--- config.mk ---
export PLATFORM = asap7
export DESIGN_NAME = seg_scan_capture_flat
export DESIGN_NICKNAME = d
export VERILOG_FILES = /design/src/rtl/seg_scan_if.sv /design/src/rtl/seg_scan_capture.sv /design/src/flat_wrapper.sv
export SDC_FILE = /design/constraint.sdc
export NUM_CORES = 1
export LEC_CHECK = 0
export ABC_AREA = 1
export BUFFER_PORTS_ARGS = -buffer_cell BUFx2_ASAP7_75t_R
export CAP_MARGIN = 20
export CORE_ASPECT_RATIO = 0.75
export CORE_MARGIN = 2.5
export CORE_UTILIZATION = 40
export CORNER = TC
export CTS_CLUSTER_SIZE = 28
export DETAILED_ROUTE_END_ITERATION = 8
export SLEW_MARGIN = 10
export SYNTH_ARGS = -nofsm -noshare
export SYNTH_HDL_FRONTEND = slang
export SYNTH_SLANG_ARGS = --single-unit
--- constraint.sdc ---
# times in ps, capacitances in fF
create_clock -name clk -period 320 [get_ports clk]
set_input_delay 32 -clock clk [delete_from_list [all_inputs] [get_ports clk]]
set_output_delay 32 -clock clk [all_outputs]
set_load 2 [all_outputs]
--- src/rtl/seg_scan_if.sv ---
// Bundle for the multiplexed display bus and the six captured digit patterns.
// The master drives the scan side. The slave is the capture block.
interface seg_scan_if;
  logic       capture_en;
  logic [6:0] seg_in;
  logic [5:0] dig_sel;
  logic [6:0] x_0, x_1, x_2, y_0, y_1, y_2;
  logic       frame_valid, stale, onehot_err;

  modport master (output capture_en, seg_in, dig_sel,
                  input  x_0, x_1, x_2, y_0, y_1, y_2, frame_valid, stale, onehot_err);
  modport slave  (input  capture_en, seg_in, dig_sel,
                  output x_0, x_1, x_2, y_0, y_1, y_2, frame_valid, stale, onehot_err);
endinterface

--- src/rtl/seg_scan_capture.sv ---
// Captures a 6-digit multiplexed seven-segment scan and commits frames that repeat identically.
// Optional macro SEG_CAPTURE_INVERT_EN: seg_in is active-high and is inverted after the synchronizer.
module seg_scan_capture #(
  parameter int SETTLE_CYCLES  = 4,
  parameter int STABLE_FRAMES  = 2,
  parameter int TIMEOUT_CYCLES = 65535
) (
  input  logic      clk,
  input  logic      rst_n,
  seg_scan_if.slave bus
);
  localparam int CW = $clog2(SETTLE_CYCLES + 1);
  localparam int MW = $clog2(STABLE_FRAMES + 1);
  localparam logic [6:0] DIG0 = 7'b1000000;

  typedef enum logic [1:0] {IDLE, SETTLE, HOLD} state_t;

  logic [6:0] seg_m_q, seg_s_q, seg_v;
  logic [5:0] dig_m_q, dig_s_q;

  always_ff @(posedge clk or negedge rst_n) begin
    if (!rst_n) begin
      seg_m_q <= '0; seg_s_q <= '0; dig_m_q <= '0; dig_s_q <= '0;
    end else begin
      seg_m_q <= bus.seg_in;  seg_s_q <= seg_m_q;
      dig_m_q <= bus.dig_sel; dig_s_q <= dig_m_q;
    end
  end

`ifdef SEG_CAPTURE_INVERT_EN
  assign seg_v = ~seg_s_q;
`else
  assign seg_v = seg_s_q;
`endif

  logic multi, onehot;
  assign multi  = |(dig_s_q & (dig_s_q - 6'd1));
  assign onehot = (dig_s_q != 6'd0) && !multi;

  state_t        state_q, state_d;
  logic [5:0]    dig_q, dig_d;
  logic [6:0]    seg_q, seg_d;
  logic [CW-1:0] cnt_q, cnt_d;
  logic          cap, start;

  // Digit FSM: a digit is captured once SETTLE_CYCLES identical samples are seen.
  always_comb begin
    state_d = state_q; dig_d = dig_q; seg_d = seg_q; cnt_d = cnt_q;
    cap = 1'b0; start = 1'b0;
    case (state_q)
      IDLE:   if (onehot) start = 1'b1;
      SETTLE: begin
        if (dig_s_q == dig_q && seg_v == seg_q) begin
          cnt_d = cnt_q + CW'(1);
          if (cnt_q == CW'(SETTLE_CYCLES - 1)) cap = 1'b1;
        end else if (onehot) start = 1'b1;
        else state_d = IDLE;
      end
      HOLD:   if (dig_s_q != dig_q) begin
        if (onehot) start = 1'b1;
        else state_d = IDLE;
      end
      default: state_d = IDLE;
    endcase
    if (start) begin
      dig_d = dig_s_q; seg_d = seg_v; cnt_d = CW'(1);
      if (SETTLE_CYCLES == 1) cap = 1'b1;
      else state_d = SETTLE;
    end
    if (cap) state_d = HOLD;
    if (!bus.capture_en) begin
      state_d = IDLE; cap = 1'b0;
    end
  end

  logic [5:0][6:0] shadow_q, shadow_d, cand_q, cand_d, out_q, out_d;
  logic [5:0]      seen_q, seen_d;
  logic [MW-1:0]   match_q, match_d, m_next;
  logic [15:0]     tmo_q, tmo_d;
  logic            fv_q, fv_d, stale_q, stale_d, err_q, err_d, multi_q;

  // Frame tracking: compare each completed frame with the candidate, commit after enough repeats.
  always_comb begin
    shadow_d = shadow_q; cand_d = cand_q; out_d = out_q; seen_d = seen_q;
    match_d = match_q; m_next = match_q; tmo_d = tmo_q;
    fv_d = 1'b0; stale_d = stale_q;
    err_d = bus.capture_en && multi && !multi_q;
    if (!bus.capture_en) begin
      seen_d = '0; match_d = '0; tmo_d = '0;
    end else begin
      tmo_d = (tmo_q == 16'(TIMEOUT_CYCLES)) ? tmo_q : tmo_q + 16'd1;
      if (seen_q == 6'h3F) begin
        seen_d = '0; tmo_d = '0;
        if (shadow_q == cand_q)
          m_next = (match_q >= MW'(STABLE_FRAMES)) ? MW'(STABLE_FRAMES) : match_q + MW'(1);
        else begin
          cand_d = shadow_q; m_next = MW'(1);
        end
        match_d = m_next;
        if (m_next >= MW'(STABLE_FRAMES)) begin
          out_d = shadow_q; fv_d = 1'b1; stale_d = 1'b0;
        end
      end else if (tmo_d == 16'(TIMEOUT_CYCLES) && tmo_q != 16'(TIMEOUT_CYCLES)) begin
        stale_d = 1'b1; seen_d = '0; match_d = '0;
      end
      if (cap) begin
        for (int i = 0; i < 6; i++) if (dig_d[i]) shadow_d[i] = seg_d;
        seen_d = seen_d | dig_d;
      end
    end
  end

  always_ff @(posedge clk or negedge rst_n) begin
    if (!rst_n) begin
      state_q <= IDLE; dig_q <= '0; seg_q <= '0; cnt_q <= '0;
      shadow_q <= {6{DIG0}}; cand_q <= {6{DIG0}}; out_q <= {6{DIG0}};
      seen_q <= '0; match_q <= '0; tmo_q <= '0;
      fv_q <= 1'b0; stale_q <= 1'b0; err_q <= 1'b0; multi_q <= 1'b0;
    end else begin
      state_q <= state_d; dig_q <= dig_d; seg_q <= seg_d; cnt_q <= cnt_d;
      shadow_q <= shadow_d; cand_q <= cand_d; out_q <= out_d;
      seen_q <= seen_d; match_q <= match_d; tmo_q <= tmo_d;
      fv_q <= fv_d; stale_q <= stale_d; err_q <= err_d; multi_q <= multi;
    end
  end

  assign bus.x_0 = out_q[0];
  assign bus.x_1 = out_q[1];
  assign bus.x_2 = out_q[2];
  assign bus.y_0 = out_q[3];
  assign bus.y_1 = out_q[4];
  assign bus.y_2 = out_q[5];
  assign bus.frame_valid = fv_q;
  assign bus.stale       = stale_q;
  assign bus.onehot_err  = err_q;
endmodule
--- src/flat_wrapper.sv ---
// flat-port wrapper written by rule: the top's interface ports become plain ports
module seg_scan_capture_flat 
#(
  parameter int SETTLE_CYCLES  = 4,
  parameter int STABLE_FRAMES  = 2,
  parameter int TIMEOUT_CYCLES = 65535
)
  (clk, rst_n, bus_capture_en, bus_seg_in, bus_dig_sel, bus_x_0, bus_x_1, bus_x_2, bus_y_0, bus_y_1, bus_y_2, bus_frame_valid, bus_stale, bus_onehot_err);
  seg_scan_if bus_i ();
  input  logic clk;
  input  logic rst_n;
  input wire logic [$bits(bus_i.capture_en)-1:0] bus_capture_en;
  input wire logic [$bits(bus_i.seg_in)-1:0] bus_seg_in;
  input wire logic [$bits(bus_i.dig_sel)-1:0] bus_dig_sel;
  output wire logic [$bits(bus_i.x_0)-1:0] bus_x_0;
  output wire logic [$bits(bus_i.x_1)-1:0] bus_x_1;
  output wire logic [$bits(bus_i.x_2)-1:0] bus_x_2;
  output wire logic [$bits(bus_i.y_0)-1:0] bus_y_0;
  output wire logic [$bits(bus_i.y_1)-1:0] bus_y_1;
  output wire logic [$bits(bus_i.y_2)-1:0] bus_y_2;
  output wire logic [$bits(bus_i.frame_valid)-1:0] bus_frame_valid;
  output wire logic [$bits(bus_i.stale)-1:0] bus_stale;
  output wire logic [$bits(bus_i.onehot_err)-1:0] bus_onehot_err;
  assign bus_i.capture_en = bus_capture_en;
  assign bus_i.seg_in = bus_seg_in;
  assign bus_i.dig_sel = bus_dig_sel;
  assign bus_x_0 = bus_i.x_0;
  assign bus_x_1 = bus_i.x_1;
  assign bus_x_2 = bus_i.x_2;
  assign bus_y_0 = bus_i.y_0;
  assign bus_y_1 = bus_i.y_1;
  assign bus_y_2 = bus_i.y_2;
  assign bus_frame_valid = bus_i.frame_valid;
  assign bus_stale = bus_i.stale;
  assign bus_onehot_err = bus_i.onehot_err;
  seg_scan_capture #(.SETTLE_CYCLES(SETTLE_CYCLES), .STABLE_FRAMES(STABLE_FRAMES), .TIMEOUT_CYCLES(TIMEOUT_CYCLES)) u_core (.clk(clk), .rst_n(rst_n), .bus(bus_i));
endmodule
======== Word-level counts from Yosys, hierarchy flattened ========
Index checks and enable logic that the tools add are counted.
storage, ports and cells
  register bits after elaboration ......... 198
  latch bits .............................. 0
  bits in writable memories ............... 0
  memory bits (read-only) ................. 0
  input port bits ......................... 16
  output and inout port bits .............. 45
  word-level logic and storage cells ...... 123
  memories ................................ 0
cells by class
  add/sub/neg operators ................... 4
  multiply operators ...................... 0
  div/mod/pow operators ................... 0
  magnitude comparators ................... 2
  eq/ne operators ......................... 16
  shift operators ......................... 0
  muxes and demuxes ....................... 41
  bitwise gates (word level) .............. 3
  reduce and logical (&&, ||, !) cells .... 24
operators by type and width
  cell                     count
  $mux W16                 3
  $eq A42 B42 Y1           1
  $mux W6                  6
  $eq A16 B16 Y1 const B   2
  $reduce_and A3 Y1        10
  $mux W2                  13
  $add A16 B1 Y16 const B  1
  $ne A16 B16 Y1 const B   1
  $mux W1                  13
  $mux W3                  3
  $eq A7 B7 Y1             1
  $mux W7                  1
  $and A6 B6 Y6            1
  $eq A6 B6 Y1             1
  $eq A6 B6 Y1 const B     1
  $ne A6 B6 Y1             1
  $or A6 B6 Y6             1
  $pmux W2 S3              1
  $reduce_bool A2 Y1       3
  $reduce_bool A6 Y1       1
  $reduce_or A6 Y1         1
  $sub A6 B1 Y6 const B    1
  $logic_and A1 B1 Y1      5
  $ne A5 B2 Y1 const B     1
  other kinds (15)         17

======== Depth between registers and ports, before layout ========
  depth in word-level cells ............... 12
  gate-level depth with buffers ........... 14
  mapped depth without buffers ............ 12

======== Worst setup path after synthesis ========
Ideal clock, no wire load.
  path kind ............................... register to register
  start ................................... register u_core.dig_s_q[2]
  end ..................................... register u_core.shadow_q[14] in the netlist's numbering
  setup time .............................. 22.8 ps
  arrival ................................. 330.4 ps
  data required time ...................... 297.2 ps
  slack ................................... -33.2 ps
  stages on the path, launching flop included .. 12
  buffers on the path ..................... 1
  period minus slack after synthesis ...... 353.2 ps
  cell sequence ........................... DFFASRHQNx1 XOR2x1 NOR2x1 NAND2x1 NOR2x2 OAI21x1 NAND2x2 BUFx12f NOR3x1 OAI21x1 NOR2x1 NOR2x2
on the way
  cells in the longest elaborated chain, start to end .. 10
  elaborated cells between the ends (all ways) .. 19
  classes of those cells .................. 1 x add/sub; 2 x eq/ne; 9 x mux; 1 x bitwise; 6 x reduce/logical
ends and longest elaborated chain
  what                               RTL line                                                                source
  start: declaration                 seg_scan_capture.sv:19                                                  logic [5:0] dig_m_q, dig_s_q;
  start signal: assignment           seg_scan_capture.sv:26                                                  dig_m_q <= bus.dig_sel; dig_s_q <= dig_m_q;
  $sub A6 B1 Y6                      seg_scan_capture.sv:37                                                  assign multi = |(dig_s_q & (dig_s_q - 6'd1));
  $and A6 B6 Y6                      seg_scan_capture.sv:37
  $reduce_or A6 Y1                   seg_scan_capture.sv:37
  $logic_not A1 Y1                   seg_scan_capture.sv:38                                                  assign onehot = (dig_s_q != 6'd0) && !multi;
  $logic_and A1 B1 Y1                seg_scan_capture.sv:38
  $mux W1                            seg_scan_capture.sv:51, seg_scan_capture.sv:56, seg_scan_capture.sv:60
  $mux W1, on equally long branches  seg_scan_capture.sv:59, seg_scan_capture.sv:53
  $pmux W1 S3                        seg_scan_capture.sv:50                                                  case (state_q)
  $mux W6                            seg_scan_capture.sv:65                                                  if (start) begin
  $reduce_and A3 Y1 (no line)        n/a
  end signal: assignment             seg_scan_capture.sv:116                                                 shadow_q <= {6{DIG0}}; cand_q <= {6{DIG0}}; out_q <= {6{DIG0}};
  end signal: assignment             seg_scan_capture.sv:121                                                 shadow_q <= shadow_d; cand_q <= cand_d; out_q <= out_d;
  end: declaration                   seg_scan_capture.sv:76                                                  logic [5:0][6:0] shadow_q, shadow_d, cand_q, cand_d, out_q, out_d;
Parallel ways exist; a longest one is shown, timed or not.
A chain may end at the register's enable or synchronous reset.

======== Worst setup path in the final report ========
  start ................................... register u_core.shadow_q[31] in the netlist's numbering
  end ..................................... register u_core.out_q, in the netlist u_core.bus.x_1[5]
on the way
  cells in the longest elaborated chain, start to end .. 6
ends and longest elaborated chain
  what                         RTL line                 source
  $eq A42 B42 Y1               seg_scan_capture.sv:94   if (shadow_q == cand_q)
  $mux W2                      seg_scan_capture.sv:94
  $mux W2                      seg_scan_capture.sv:92   if (seen_q == 6'h3F) begin
  $mux W2                      seg_scan_capture.sv:88   if (!bus.capture_en) begin
  $ge A2 B2 Y1                 seg_scan_capture.sv:100  if (m_next >= MW'(STABLE_FRAMES)) begin
  $reduce_and A3 Y1 (no line)  n/a
  end signal: assignment       seg_scan_capture.sv:116
  end signal: assignment       seg_scan_capture.sv:121
  end: declaration             seg_scan_capture.sv:76
No other way between the ends. The select of a mux whose other input is x is not followed.

==> results.py <==
metrics = {
    "outcome": {
        "status": "finished, violations left",
        "failing_checks": "negative setup slack",
    },
    "clock_tree": {
        "cts_tree": "built",
        "clock_h_tree_levels": 4,
        "insertion_delay_ps": 86,
        "cts.root.buffer_cell": "BUFx8_ASAP7_75t_R",
        "cts.path.max_buffers": 2,
        "path_clk_slew_ps": 18,
        "numCtsBuffers": 17,
        "numClockSinks": 198,
    },
    "place": {
        "gp_congestion": 0.5552,
        "dp.cells": 1588,
        "numPortBuffers": 60,
        "detailed_place.area_sq_um": 194.0,
        "hpwl_microns": 2551,
    },
    "routing": {
        "detail_route.vias_per_cell": 6.526,
        "route.vias.total": 11277,
        "initial_drt_pass_iterations": 4,
        "antenna_left": 0,
        "wire_length_after_detailed_routing_microns": 3724,
        "drt_first_iter_violations": 221,
        "drc": 0,
        "mean_routed_wirelength_per_cell_microns": 2.155,
    },
    "synth": {
        "part_of_the_yosys_area_used_for_sequential_elements_pct": 45.58,
        "ys_seq_elements": 198,
        "postSynthAreaPerCell_sq_um": 0.1513,
        "syn_area_sq_um": 164.7,
        "postSynthCellCount": 1088,
        "synthesis.yosys.warnings": 1,
        "synth_top_area_cell": "DFFASRHQNx1_ASAP7_75t_R",
        "synth.lib_cells_used.distinct": 36,
        "synthTopCellsByArea": "DFFASRHQNx1_ASAP7_75t_R, OAI21x1_ASAP7_75t_R, NAND3x1_ASAP7_75t_R, INVx1_ASAP7_75t_R, NOR2x1_ASAP7_75t_R",
        "synthDominantCellAreaShare_pct": 45.58,
    },
    "critical_path": {
        "critical_path_peak_fanout": 6,
        "arrival_ps": 407,
        "crit_required_ps": 380,
        "worst_setup_path_end_kind": "register",
        "crit_path_start_kind": "register",
        "critPathMaxStageDelay_ps": 68,
        "critPathSlowestCell": "DFFASRHQNx1_ASAP7_75t_R",
        "path_cells": "XNOR2x2 -> AND4x1 -> NAND2x1 -> NOR2x1 -> AND4x2 -> BUFx6f -> BUFx12f -> BUFx12f -> NAND3x1 -> NAND2x1",
        "criticalPathCategory": "register to register",
    },
    "sta": {
        "post-route-worst-setup-slack_ps": -26.59,
        "max_frequency_mhz": 2885,
        "final_period_minus_worst_setup_slack_ps": 346.6,
        "relSlewSlack_pct": 31.93,
        "timing.final.setup_violations": 140,
        "timing.clock.skew_ps": 10.56,
        "finalHoldViolations": 0,
        "final_min_period_over_clock_period_pct": 108.3,
        "grt_setup_unrepaired": "true",
        "max_slew.worst_pin.slew_ps": 217.8,
        "maxSlewViolCount": 0,
        "fin_tns_setup_ps": -2072,
    },
    "layout": {
        "area_growth_pct": 32.31,
        "final_cell_mix": "DFFASRHQNx1_ASAP7_75t_R, TIEHIx1_ASAP7_75t_R, OAI21x1_ASAP7_75t_R, INVx1_ASAP7_75t_R, BUFx3_ASAP7_75t_R",
        "numnets_final": 1603,
        "drive_gt1_share_pct": 36.75,
        "number_of_fill_cells": 1992,
        "n_diodes": 0,
        "final_std_cells_w_o_fill": 1728,
        "fin_area_sq_um": 217.9,
        "finish.utilization_pct": 53.92,
    },
    "floorplanning": {
        "io_pins": 61,
        "core_area_sq_um": 404.0,
        "core.rowCount": 64,
        "die_w_microns": 28.43,
        "initial_core_util_pct": 40.76,
        "die-height_microns": 22.57,
        "die_area_sq_um": 641.6,
    },
    "power_and_ir_drop": {
        "design_power_total_mw": 1.499,
        "ir_worst_vdd_v": 0.004900,
        "p_leak_nw": 201.6,
        "power_density_nw_per_um2": 6880,
    },
    "grt": {
        "global_route.peak_usage_layer": "M2",
        "grt.m4_usage_pct": 2.478,
        "grt_start_max_net_pins": 55,
        "gr-usage-m2_pct": 17.75,
        "first_global_vias": 10130,
        "globalRouteOverflowTotal": 0,
        "gr-usage-all-layers_pct": 7.098,
        "wire_length_of_the_first_global_routing_pass_microns": 5726,
        "grtUsagem3_pct": 13.31,
    },
    "worst_hold_path": {
        "min-delay-path-class": "primary input to asynchronous set/reset pin",
    },
    "job": {
        "drv.max_cap_violation_count": 0,
    },
}
-- power breakdown --
group / leakage, nW / total [mW] / internal [mW] / switching (mW)
logic: 161 / 0.265 / 0.106 / 0.159
registers: 29.4 / 0.479 / 0.460 / 0.0190
clock network: 11.1 / 0.754 / 0.434 / 0.320
-- critical path, delay by kind of cell (launching register included) --
kind	cells	cell delay, ps
buffers and inverters	3	60
flip-flops	1	68
AND/OR/NAND/NOR	6	152
XOR/XNOR	1	34
-- synth_stat cells (all sizes together) --
cell	count
DFFASRHQN	198
INV	178
OAI21	176
NOR2	133
NAND2	88
BUF	62
AOI21	58
NAND3	50
XNOR2	40
AND2	25
XOR2	16
AO21	15
NOR3	12
AND3	11
AND4	10
OA21	7
OR2	3
AND5	1
OA211	1
OA22	1
OR3	1
OR4	1
TIEHI	1
-- cell type report --
| class | instances | area [sq um] | share of cell area (%) |
|---|---|---|---|
| tap | 128 | 3.732 | 1.713 |
| timing repair inverter | 1 | 0.08748 | 0.04015 |
| clock inverter | 10 | 1.196 | 0.5488 |
| timing repair buffer | 340 | 34.16 | 15.68 |
| tie | 198 | 8.661 | 3.975 |
| sequential | 198 | 75.06 | 34.45 |
| multi-input combinational | 653 | 80.69 | 37.03 |
| clock buffer | 22 | 6.299 | 2.891 |
| inverter | 178 | 7.990 | 3.667 |
-- state kept, by name, summed over array words and instances, names as in the netlist, 7 cells and up --
name and flops:
u_core.cand_q 42, u_core.shadow_q 42, u_core.tmo_q 16, u_core.bus.x_0 7, u_core.bus.x_1 7, u_core.bus.x_2 7, u_core.bus.y_0 7, u_core.bus.y_1 7
u_core.bus.y_2 7, u_core.seg_m_q 7, u_core.seg_q 7, u_core.seg_s_q 7
-- through the flow --
stage          setup WS (ps)  hold WS, ps
2_1_floorplan         -33.25        5.332
3_3_place_gp          -23.98        37.52
3_5_place_dp          -26.88        37.55
4_1_cts               -20.33        8.391
5_1_grt               -34.04        8.636
6_report              -26.59        10.01
-- final timing paths --
path | depth (start not counted) | endpoint | slack [ps] | start
min in group clk | 4 | u_core.bus.onehot_err$_DFF_PN0_ | 14 | bus_capture_en
hold / removal | 4 | u_core.shadow_q[20]$_DFFE_PN1P_ | 10 | rst_n
max in group asynchronous | 5 | u_core.bus.y_1[4]$_DFFE_PN0P_ | 176 | rst_n
setup / recovery | 10 | u_core.bus.x_1[5]$_DFFE_PN0P_ | -27 | u_core.shadow_q[31]$_DFFE_PN0P_
setup reg to reg | 10 | u_core.bus.x_1[5]$_DFFE_PN0P_ | -27 | u_core.shadow_q[31]$_DFFE_PN0P_
hold reg to reg | 1 | u_core.dig_s_q[1]$_DFF_PN0_ | 40 | u_core.dig_m_q[1]$_DFF_PN0_
-- logic make-up after synthesis --
kind of cell    count (synthesis)  share of synthesized area [%]
other cells                     1                        0.02656
simple gates                  335                          22.51
compound gates                258                          17.97
buf+inv                       240                          8.429
flops                         198                          45.58
xor+xnor                       56                          5.490
-- what timing repair did --
| action | 4_1_cts | 5_1_grt |
|---|---|---|
| pin swaps | 62 | 78 |
| hold buffers | 58 | 0 |
| setup endpoints to repair | 140 | 150 |
| setup buffers | 20 | 19 |
| hold endpoints to repair | 62 | 0 |
| resized for setup | 87 | 40 |
| gates cloned | 12 | 3 |
-- per-layer routing --
| layer | routed length, microns | vias to the layer above |
|---|---|---|
| M1 | - | 4185 |
| M2 | 1581 | 6533 |
| M3 | 1769 | 500 |
| M4 | 314 | 59 |
| M5 | 59 | 0 |
| M6 | 0 | 0 |
| M7 | 0 | - |
(Power assumes the default switching activity.)
